==> config.mk <==
export PLATFORM = ihp-sg13g2
export DESIGN_NAME = rv_id_ctrl_flat
export DESIGN_NICKNAME = d
export VERILOG_FILES = /design/src/rtl/rv_pkg.sv /design/src/rtl/rv_id_ctrl_if.sv /design/src/rtl/rv_imm_gen.sv /design/src/rtl/rv_id_ctrl.sv /design/src/flat_wrapper.sv
export SDC_FILE = /design/constraint.sdc
export NUM_CORES = 1
export LEC_CHECK = 0
export ABC_CLOCK_PERIOD_IN_PS = 2060
export BUFFER_PORTS_ARGS = -buffer_cell sg13g2_buf_4
export CAP_MARGIN = 40
export CORE_MARGIN = 20
export CORE_UTILIZATION = 40
export DETAILED_ROUTE_END_ITERATION = 12
export GPL_ROUTABILITY_DRIVEN = 0
export GPL_TIMING_DRIVEN = 1
export PLACE_DENSITY = 0.7
export SYNTH_ARGS = -nofsm -noshare
export SYNTH_HDL_FRONTEND = slang
export SYNTH_SLANG_ARGS = --single-unit
==> constraint.sdc <==
create_clock -name clk_i -period 2.06 [get_ports clk_i]
set_input_delay 0.412 -clock clk_i [delete_from_list [all_inputs] [get_ports clk_i]]
set_output_delay 0.412 -clock clk_i [all_outputs]
set_load 0.05 [all_outputs]
==> src/rtl/rv_pkg.sv <==
// Shared decode-stage constants: opcodes, FSM encoding, latency range and payload types.
package rv_pkg;

   localparam int unsigned XLEN         = 64;
   localparam int unsigned ILEN         = 32;
   localparam int unsigned LOAD_LAT_MIN = 1;
   localparam int unsigned LOAD_LAT_MAX = 3;
   localparam int unsigned LAT_CNT_W    = 2;
   localparam int unsigned STALL_CNT_W  = 32;

   localparam logic [6:0] OPC_LOAD      = 7'b0000011;
   localparam logic [6:0] OPC_STORE     = 7'b0100011;
   localparam logic [6:0] OPC_BRANCH    = 7'b1100011;
   localparam logic [6:0] OPC_OP_IMM    = 7'b0010011;
   localparam logic [6:0] OPC_OP        = 7'b0110011;
   localparam logic [6:0] OPC_JALR      = 7'b1100111;
   localparam logic [6:0] OPC_OP_IMM_32 = 7'b0011011;
   localparam logic [6:0] OPC_OP_32     = 7'b0111011;
   localparam logic [6:0] OPC_LUI       = 7'b0110111;
   localparam logic [6:0] OPC_AUIPC     = 7'b0010111;

   typedef enum logic [1:0] {
      ST_EMPTY = 2'd0,
      ST_HOLD  = 2'd1,
      ST_STALL = 2'd2
   } id_state_e;

   typedef struct packed {
      logic [XLEN-1:0] pc;
      logic [ILEN-1:0] instr;
   } id_word_t;

   function automatic logic reads_rs1(input logic [6:0] opc);
      return opc inside {OPC_LOAD, OPC_STORE, OPC_BRANCH, OPC_OP_IMM,
                         OPC_OP, OPC_JALR, OPC_OP_IMM_32, OPC_OP_32};
   endfunction

   function automatic logic reads_rs2(input logic [6:0] opc);
      return opc inside {OPC_STORE, OPC_BRANCH, OPC_OP, OPC_OP_32};
   endfunction

endpackage

==> src/rtl/rv_id_ctrl_if.sv <==
// Fetch/decode/EX handshake bundle; names are from the decode controller's point of view.
interface rv_id_ctrl_if;
   import rv_pkg::*;

   logic            if_valid_i;
   logic [ILEN-1:0] if_instr_i;
   logic [XLEN-1:0] if_pc_i;
   logic            id_ready_o;
   logic            id_valid_o;
   logic            ex_ready_i;
   logic [ILEN-1:0] id_instr_o;
   logic [XLEN-1:0] id_pc_o;
   logic [XLEN-1:0] id_imm_o;
   logic            ex_is_load_i;
   logic [4:0]      ex_rd_i;
   logic            flush_i;
   logic [STALL_CNT_W-1:0] stall_cnt_o;

   modport master (
      output if_valid_i, if_instr_i, if_pc_i, ex_ready_i, ex_is_load_i, ex_rd_i, flush_i,
      input  id_ready_o, id_valid_o, id_instr_o, id_pc_o, id_imm_o, stall_cnt_o
   );

   modport slave (
      input  if_valid_i, if_instr_i, if_pc_i, ex_ready_i, ex_is_load_i, ex_rd_i, flush_i,
      output id_ready_o, id_valid_o, id_instr_o, id_pc_o, id_imm_o, stall_cnt_o
   );

endinterface

==> src/rtl/rv_imm_gen.sv <==
// Sign-extended immediate for load/store/branch/upper formats; zero for everything else.
module rv_imm_gen
   import rv_pkg::*;
(
   input  logic [ILEN-1:0] instr_i,
   output logic [XLEN-1:0] imm_o
);

   always_comb begin
      imm_o = '0;
      case (instr_i[6:0])
         OPC_LOAD:   imm_o = {{52{instr_i[31]}}, instr_i[31:20]};
         OPC_STORE:  imm_o = {{52{instr_i[31]}}, instr_i[31:25], instr_i[11:7]};
         OPC_BRANCH: imm_o = {{51{instr_i[31]}}, instr_i[31], instr_i[7],
                              instr_i[30:25], instr_i[11:8], 1'b0};
         OPC_LUI,
         OPC_AUIPC:  imm_o = {{32{instr_i[31]}}, instr_i[31:12], 12'b0};
         default:    imm_o = '0;
      endcase
   end

endmodule

==> src/rtl/rv_id_ctrl.sv <==
// Decode-stage hold register with load-use bubble insertion, flush and bubble counter.
module rv_id_ctrl
   import rv_pkg::*;
#(
   parameter int unsigned LOAD_LAT = 1
) (
   input  logic          clk_i,
   input  logic          rst_ni,
   rv_id_ctrl_if.slave   bus
);

   localparam logic [LAT_CNT_W-1:0] LAT_RELOAD = LAT_CNT_W'(LOAD_LAT - 1);

   id_state_e              state_q, state_d;
   id_word_t               hold_q, hold_d;
   logic [LAT_CNT_W-1:0]   lat_cnt_q, lat_cnt_d;
   logic                   served_q, served_d;
   logic [STALL_CNT_W-1:0] stall_cnt_q, stall_cnt_d;
   logic                   hazard_c;
   logic                   fetch_xfer;
   logic                   bubble;

   logic [6:0] opc;
   logic [4:0] rs1, rs2;

   assign opc = hold_q.instr[6:0];
   assign rs1 = hold_q.instr[19:15];
   assign rs2 = hold_q.instr[24:20];

   // served_q masks the hazard once its bubbles have been paid for this instruction
   assign hazard_c = bus.ex_is_load_i && (bus.ex_rd_i != 5'd0) && !served_q &&
                     ((reads_rs1(opc) && (bus.ex_rd_i == rs1)) ||
                      (reads_rs2(opc) && (bus.ex_rd_i == rs2)));

   always_ff @(posedge clk_i or negedge rst_ni) begin
      if (!rst_ni) begin
         state_q     <= ST_EMPTY;
         hold_q      <= '0;
         lat_cnt_q   <= '0;
         served_q    <= 1'b0;
         stall_cnt_q <= '0;
      end else begin
         state_q     <= state_d;
         hold_q      <= hold_d;
         lat_cnt_q   <= lat_cnt_d;
         served_q    <= served_d;
         stall_cnt_q <= stall_cnt_d;
      end
   end

   always_comb begin
      state_d        = state_q;
      hold_d         = hold_q;
      lat_cnt_d      = lat_cnt_q;
      served_d       = served_q;
      stall_cnt_d    = stall_cnt_q;
      bus.id_valid_o = 1'b0;
      bus.id_ready_o = 1'b0;
      fetch_xfer     = 1'b0;
      bubble         = 1'b0;

      if (bus.flush_i) begin
         bus.id_ready_o = 1'b1;
         state_d        = ST_EMPTY;
         lat_cnt_d      = '0;
         served_d       = 1'b0;
      end else begin
         case (state_q)
            ST_EMPTY: begin
               bus.id_ready_o = 1'b1;
               fetch_xfer     = bus.if_valid_i;
            end
            ST_HOLD: begin
               if (hazard_c) begin
                  bubble    = 1'b1;
                  served_d  = 1'b1;
                  lat_cnt_d = LAT_RELOAD;
                  // the hazard cycle is itself the first bubble
                  if (LOAD_LAT > 1) state_d = ST_STALL;
               end else begin
                  bus.id_valid_o = 1'b1;
                  bus.id_ready_o = bus.ex_ready_i;
                  fetch_xfer     = bus.if_valid_i && bus.ex_ready_i;
                  if (bus.ex_ready_i && !fetch_xfer) state_d = ST_EMPTY;
               end
            end
            ST_STALL: begin
               bubble = 1'b1;
               if (lat_cnt_q <= LAT_CNT_W'(1)) begin
                  state_d   = ST_HOLD;
                  lat_cnt_d = '0;
               end else begin
                  lat_cnt_d = lat_cnt_q - LAT_CNT_W'(1);
               end
            end
            default: state_d = ST_EMPTY;
         endcase

         if (fetch_xfer) begin
            hold_d   = '{pc: bus.if_pc_i, instr: bus.if_instr_i};
            state_d  = ST_HOLD;
            served_d = 1'b0;
         end

         if (bubble && (stall_cnt_q != '1)) stall_cnt_d = stall_cnt_q + STALL_CNT_W'(1);
      end
   end

   assign bus.id_instr_o  = hold_q.instr;
   assign bus.id_pc_o     = hold_q.pc;
   assign bus.stall_cnt_o = stall_cnt_q;

   rv_imm_gen u_imm_gen (
      .instr_i (hold_q.instr),
      .imm_o   (bus.id_imm_o)
   );

endmodule
==> src/flat_wrapper.sv <==
// flat-port wrapper written by rule: the top's interface ports become plain ports
module rv_id_ctrl_flat import rv_pkg::*;
#(
   parameter int unsigned LOAD_LAT = 1
)
  (clk_i, rst_ni, bus_if_valid_i, bus_if_instr_i, bus_if_pc_i, bus_ex_ready_i, bus_ex_is_load_i, bus_ex_rd_i, bus_flush_i, bus_id_ready_o, bus_id_valid_o, bus_id_instr_o, bus_id_pc_o, bus_id_imm_o, bus_stall_cnt_o);
  rv_id_ctrl_if bus_i ();
  input  logic clk_i;
  input  logic rst_ni;
  input wire logic [$bits(bus_i.if_valid_i)-1:0] bus_if_valid_i;
  input wire logic [$bits(bus_i.if_instr_i)-1:0] bus_if_instr_i;
  input wire logic [$bits(bus_i.if_pc_i)-1:0] bus_if_pc_i;
  input wire logic [$bits(bus_i.ex_ready_i)-1:0] bus_ex_ready_i;
  input wire logic [$bits(bus_i.ex_is_load_i)-1:0] bus_ex_is_load_i;
  input wire logic [$bits(bus_i.ex_rd_i)-1:0] bus_ex_rd_i;
  input wire logic [$bits(bus_i.flush_i)-1:0] bus_flush_i;
  output wire logic [$bits(bus_i.id_ready_o)-1:0] bus_id_ready_o;
  output wire logic [$bits(bus_i.id_valid_o)-1:0] bus_id_valid_o;
  output wire logic [$bits(bus_i.id_instr_o)-1:0] bus_id_instr_o;
  output wire logic [$bits(bus_i.id_pc_o)-1:0] bus_id_pc_o;
  output wire logic [$bits(bus_i.id_imm_o)-1:0] bus_id_imm_o;
  output wire logic [$bits(bus_i.stall_cnt_o)-1:0] bus_stall_cnt_o;
  assign bus_i.if_valid_i = bus_if_valid_i;
  assign bus_i.if_instr_i = bus_if_instr_i;
  assign bus_i.if_pc_i = bus_if_pc_i;
  assign bus_i.ex_ready_i = bus_ex_ready_i;
  assign bus_i.ex_is_load_i = bus_ex_is_load_i;
  assign bus_i.ex_rd_i = bus_ex_rd_i;
  assign bus_i.flush_i = bus_flush_i;
  assign bus_id_ready_o = bus_i.id_ready_o;
  assign bus_id_valid_o = bus_i.id_valid_o;
  assign bus_id_instr_o = bus_i.id_instr_o;
  assign bus_id_pc_o = bus_i.id_pc_o;
  assign bus_id_imm_o = bus_i.id_imm_o;
  assign bus_stall_cnt_o = bus_i.stall_cnt_o;
  rv_id_ctrl #(.LOAD_LAT(LOAD_LAT)) u_core (.clk_i(clk_i), .rst_ni(rst_ni), .bus(bus_i));
endmodule
==> flow_summary.toml, run 1 <==
[outcome]
status = "complete, but fails checks"
violations = "fanout limit"

[floorplan]
io_pins = 301
core_area_sq_mm = 0.0260
tap-cell-count = 0
num_rows = 42
die_h_um = 204
initial_core_util_pct = 41.5
die_w_um = 204
dieArea_sq_mm = 0.0417

[global_routing]
grt_pass1_wl_mm = 44.0
grt_pass1_vias = 5301
grt_usage_pct = 9.67
grt_max_degree = 17
antenna_found_initial = 0
grt_overflow_total = 0

[cells_and_area]
finalNonFillerCells = 850
finalInstanceArea_sq_mm = 0.0169
mostFrequentLayoutCells = "295 x buf_4, 128 x dfrbpq_1, 96 x mux2_1"
layout-drive-gt1-share_pct = 44.6
fin_util_pct = 65.0
antenna_cells = 0
nets = 957
mostFrequentLayoutCell = "buf_4"
area_delta_synth_final_pct = 56.6

[logic_synthesis]
avgSynthCellArea_sq_um = 22.4
synth_ff_type = "dfrbpq_1"
yosysUniqueCellTypes = 32
syn-num-nets = 589
syn_area_sq_mm = 0.0108
seq_area_frac_synth_pct = 59.1
ys_warn_count = 1
synth_cells = 482
synth-seq-cells = 130

[routing]
finalWirelength_mm = 30.4
drt-vias-per-instance = 5.73
wire_per_inst_um = 35.8
drtAntennaViolNets = 0
via_count = 4868
drtPass1Iterations = 4
drc = 0
first_iter_violations = 208

[worst_setup_path]
cp-start-kind = "flip-flop"
path_max_fanout = 8
cp_data_arrival_time_ns = 1.54
worstPathRequired_ns = 1.65
timing.critical_path.cells = "nand2_2, or4_1, a21oi_2, and2_1, buf_1, a21o_1, buf_4"
critPathMaxStageDelay_ns = 0.21
reg2reg_from = "u_core.bus.id_instr_o[21]$_DFFE_PN0P_"
critPathSlowestCell = "dfrbpq_1"
startpoint = "u_core.bus.id_instr_o[0]$_DFFE_PN0P_"
end_kind = "output pin"
ff2ff_path_depth = 11
r2r_end = "u_core.bus.id_pc_o[54]$_DFFE_PN0P_"
cp-endpoint = "bus_id_imm_o[15]"
r2r_slack_ns = 0.17
path_class = "flip-flop to output pin"

[sta]
grt_setup_unrepaired = "true"
fin_setup_tns_ns = 0
min_period_over_period_pct = 94.7
max_freq_ghz = 0.512
hold_violations = 0
worst_slew_margin_rel_pct = 86.0
setup_viol = 0
setup_slack_ns = 0.108
slew_violations = 0
skew_ns = 0.0108
period_minus_slack_ns = 1.95
drv_fanout = 1
tightestPinTransition_ns = 0.352
holdWs_ns = 0.190

[placed_design]
dp_hpwl_mm = 25.4
place_ws_ns = 0.160
dp_cells = 788
numPortBuffers = 300
dpl-instance-area_sq_mm = 0.0152

[clock_network]
clock_latency_ns = 0.37
h-tree-depth = 5
clock_sinks = 130
cts_root_buffer = "buf_8"
cts_tree = "done"
path_clk_slew_ns = 0.03
cts_inserted_buffers = 49
clockBufferDepth = 3

[pwr]
peakVddDrop_v = 0.0106
p_per_area_mw_per_mm2 = 519
design_power_total_mw = 8.77
leakagePower_nw = 752

[worst_hold_path]
hp-class = "primary input to flip-flop"
worstHoldPathCells = 2

[flow_run]
max_cap_viol_count = 0
[synth_stat cells (5+ instances only)]
cell type / n / area (sq um)
dfrbpq_1: 130 / 6370
mux2_1: 96 / 1740
buf_1: 39 / 283
xor2_1: 26 / 377
a21o_1: 19 / 241
nor2_1: 17 / 123
nand4_1: 15 / 163
nor4_1: 15 / 163
xnor2_1: 15 / 218
and2_1: 12 / 109
nand2_1: 12 / 87.1
buf_2: 9 / 81.6
buf_4: 9 / 131
inv_1: 9 / 49.0
nand3_1: 9 / 81.6
nor3_1: 9 / 81.6
a22oi_1: 6 / 65.1
o21ai_1: 6 / 54.4
a21oi_1: 5 / 45.4
and4_1: 5 / 72.6
[power by group]
group	switching, mW	internal (mW)
registers	0.174	3.77
logic	0.914	0.680
clock network	0.927	2.30
total	2.02	6.75
[critical path, delay by kind of cell (launching register included)]
| kind | cells | cell delay (ns) |
|---|---|---|
| simple gates | 3 | 0.44 |
| buf+inv | 2 | 0.30 |
| flops | 1 | 0.21 |
| compound gates | 2 | 0.21 |
[routing by layer]
| layer | global-route usage, % | vias to the layer above | wire, um |
|---|---|---|---|
| Metal3 | 16.4 | 66 | 14300 |
| Metal5 | 0 | - | 0 |
| Metal1 | - | 2520 | - |
| Metal4 | 0.201 | 0 | 514 |
| Metal2 | 22.8 | 2282 | 15600 |
[kinds of logic after synthesis]
| family | count (synthesis) | synth area share (%) |
|---|---|---|
| and+or+nand+nor | 113 | 10.4 |
| xor gates and xnor gates | 41 | 5.52 |
| buffers and inverters | 66 | 5.05 |
| AOI/OAI and AO/OA | 36 | 3.77 |
| DFF | 130 | 59.1 |
| muxes | 96 | 16.2 |
[worst min path at each step]
| stage | startpoint | end |
|---|---|---|
| finish | bus_flush_i | u_core.state_q[0]$_DFFE_PN0P_ |
| global route | bus_flush_i | u_core.served_q$_DFFE_PN0P_ |
| CTS | bus_flush_i | u_core.state_q[0]$_DFFE_PN0P_ |
| detailed placement | u_core.bus.stall_cnt_o[6]$_DFFE_PN0P_ | u_core.bus.stall_cnt_o[6]$_DFFE_PN0P_ |
| global placement | u_core.bus.stall_cnt_o[21]$_DFFE_PN0P_ | u_core.bus.stall_cnt_o[21]$_DFFE_PN0P_ |
| floorplan | u_core.served_q$_DFFE_PN0P_ | u_core.served_q$_DFFE_PN0P_ |
[timing repair]
item | CTS | global route
pin swaps | 1 | 5
endpoints found under the setup margin | 24 | 26
resized for setup | 12 | 12
hold buffers | 0 | 0
setup buffers | 3 | 8
[cell type report]
cell class	count	area, sq um
Inverter	9	50.8
Timing Repair Buffer	374	5050
Sequential cell	130	6370
Clock inverter	2	10.9
Multi-Input combinational cell	286	3890
Fill cell	1194	9100
Clock buffer	49	1500
[flip-flops by register name, summed over array words and instances (netlist names)]
register	cells
u_core.bus.id_instr_o	32
u_core.bus.id_pc_o	64
u_core.bus.stall_cnt_o	32
u_core.served_q	1
u_core.state_q	1
(Power assumes the default switching activity.)
==> run 2: changes to the inputs <==
--- a/config.mk
+++ b/config.mk
@@ -8,12 +8,14 @@
 export ABC_CLOCK_PERIOD_IN_PS = 2060
 export BUFFER_PORTS_ARGS = -buffer_cell sg13g2_buf_4
 export CAP_MARGIN = 40
+export CELL_PAD_IN_SITES_DETAIL_PLACEMENT = 0
+export CELL_PAD_IN_SITES_GLOBAL_PLACEMENT = 1
 export CORE_MARGIN = 20
-export CORE_UTILIZATION = 40
+export CORE_UTILIZATION = 38
 export DETAILED_ROUTE_END_ITERATION = 12
 export GPL_ROUTABILITY_DRIVEN = 0
 export GPL_TIMING_DRIVEN = 1
-export PLACE_DENSITY = 0.7
+export PLACE_DENSITY_LB_ADDON = 0.1
 export SYNTH_ARGS = -nofsm -noshare
 export SYNTH_HDL_FRONTEND = slang
 export SYNTH_SLANG_ARGS = --single-unit
==> run 2 against run 1 <==
  * The run still ends with fanout limit unresolved
  * Sequential power is essentially flat
  * Critical path depth grew 2
  * Power is 0.56% lower
  * Global-route usage down 1.0 points
  * Combinational power barely moved
  * Final cell count shrank 0.35%
  * Design area shrank 0.33%
  * Core utilization down 3.3 points
  * Flip-flop and latch count unchanged
  * Worst setup slack lost 0.028 ns
  * Critical path type unchanged
  * Critical endpoint is now bus_id_imm_o[21]
  * Largest cell class unchanged
  * Largest power group unchanged
==> flow_summary.toml, run 2 (synthesis results as in run 1) <==
[clock_network]
path_clk_slew_ns = 0.02
h-tree-depth = 5
holdBufCountCts = 0
clock_latency_ns = 0.37
clockBufferDepth = 3
cts_tree = "done"
cts_root_buffer = "buf_8"
clock_sinks = 130
cts_inserted_buffers = 49

[floorplan]
die_w_um = 208
core_area_sq_mm = 0.0273
io_pins = 301
tap-cell-count = 0
die_h_um = 208
dieArea_sq_mm = 0.0435
num_rows = 43
initial_core_util_pct = 39.5

[sta]
skew_ns = 0.00755
setup_viol = 0
holdWs_ns = 0.187
min_period_over_period_pct = 96.1
grt_setup_unrepaired = "true"
hold_violations = 0
setup_slack_ns = 0.0804
period_minus_slack_ns = 1.98
worst_slew_margin_rel_pct = 85.3
slew_violations = 0
drv_fanout = 1
max_freq_ghz = 0.505
tightestPinTransition_ns = 0.370

[flow_run]
max_cap_viol_count = 0

[worst_setup_path]
cp-start-kind = "flip-flop"
path_max_fanout = 7
end_kind = "output pin"
path_class = "flip-flop to output pin"
worstPathRequired_ns = 1.65
cp_data_arrival_time_ns = 1.57

[routing]
via_count = 4667
first_iter_violations = 138
route.metal4.wl_um = 24
wl_metal3_mm = 14.0
wl_metal2_mm = 14.6
drc = 0
drtAntennaViolNets = 0
finalWirelength_mm = 28.6
maxUsedRoutingLayer = "Metal4"
drtPass1Iterations = 4
wire_per_inst_um = 33.8
drt-vias-per-instance = 5.51

[outcome]
status = "complete, but fails checks"
violations = "fanout limit"

[pwr]
p_per_area_mw_per_mm2 = 518
peakVddDrop_v = 0.00608
leakagePower_nw = 829
design_power_total_mw = 8.72

[placed_design]
dp_hpwl_mm = 23.8
numPortBuffers = 300
place_ws_ns = 0.130

[cells_and_area]
mostFrequentLayoutCell = "buf_4"
largest_reg_flops = 64
area_delta_synth_final_pct = 56.1
antenna_cells = 0
layout-drive-gt1-share_pct = 45.3
mostFrequentLayoutCells = "306 x buf_4, 129 x dfrbpq_1, 96 x mux2_1"
nets = 954
fin_util_pct = 61.6

[global_routing]
grt_pass1_wl_mm = 40.7
grt_overflow_total = 0
grt_pass1_vias = 5192
antenna_found_initial = 0
grt_usage_pct = 8.64
grt_max_degree = 17

[worst_hold_path]
hp-class = "primary input to flip-flop"
[run 2: changes by cell type in the layout (fill, tap and decap cells not counted), moves of 2 or more]
| cell | previous run | this run |
|---|---|---|
| buf_8 | 44 | 37 |
| buf_2 | 11 | 13 |
| buf_1 | 57 | 48 |
| buf_4 | 295 | 306 |
[run 2: path summary, 6_finish.rpt]
kind,startpoint,end,slack (ns),cells past startpoint
worst min register to register,u_core.bus.stall_cnt_o[21]$_DFFE_PN0P_,u_core.bus.stall_cnt_o[21]$_DFFE_PN0P_,0.29,1
worst max-delay path,u_core.bus.id_instr_o[1]$_DFFE_PN0P_,bus_id_imm_o[21],0.08,9
min in group asynchronous,rst_ni,u_core.bus.id_pc_o[18]$_DFFE_PN0P_,0.37,2
worst min-delay path,bus_flush_i,u_core.served_q$_DFFE_PN0P_,0.19,2
max in group asynchronous,rst_ni,u_core.bus.id_pc_o[4]$_DFFE_PN0P_,1.20,4
worst max register to register,u_core.bus.id_instr_o[21]$_DFFE_PN0P_,u_core.bus.stall_cnt_o[21]$_DFFE_PN0P_,0.34,8
[run 2: layout make-up]
cell class                 instances  area [sq um]
clock inverter                     2          10.9
multi-input combinational        286          3890
sequential                       130          6370
timing repair buffer             371          5000
fill                            1334         10500
inverter                           9          50.8
clock buffer                      49          1500
[run 2: layer usage]
| layer | vias to the layer above | GRT usage [%] |
|---|---|---|
| Metal5 | - | 0 |
| Metal3 | 12 | 15.0 |
| Metal2 | 2145 | 20.0 |
| Metal4 | 0 | 0 |
| Metal1 | 2510 | - |
[run 2: worst max-delay path: stages, from the launching register on]
cell      delay, ns
dfrbpq_1       0.20
nand2_2        0.06
or4_1          0.22
a21oi_2        0.10
buf_8          0.10
and2_2         0.14
buf_1          0.10
buf_1          0.07
a21o_1         0.08
buf_4          0.13
[run 2: what timing repair did]
action / in CTS / in global routing
setup endpoints to repair: 22 / 24
resized for setup: 10 / 12
pin swaps: 0 / 4
setup buffers: 0 / 11
[run 2: per-stage QoR]
| step | cells | instance area (sq um) | setup TNS [ns] |
|---|---|---|---|
| final | 847 | 16800 | 0 |
| after global routing | 847 | 16800 | -0.0253 |
| after CTS | 836 | 16700 | 0 |
| after detailed placement | 785 | 15100 | 0 |
| after global placement | 785 | 15100 | 0 |
| after floorplan | 482 | 10800 | 0 |
[run 2: report_power, final]
part	switching, mW	internal [mW]
clock network	0.910	2.30
logic	0.902	0.675
registers	0.160	3.77
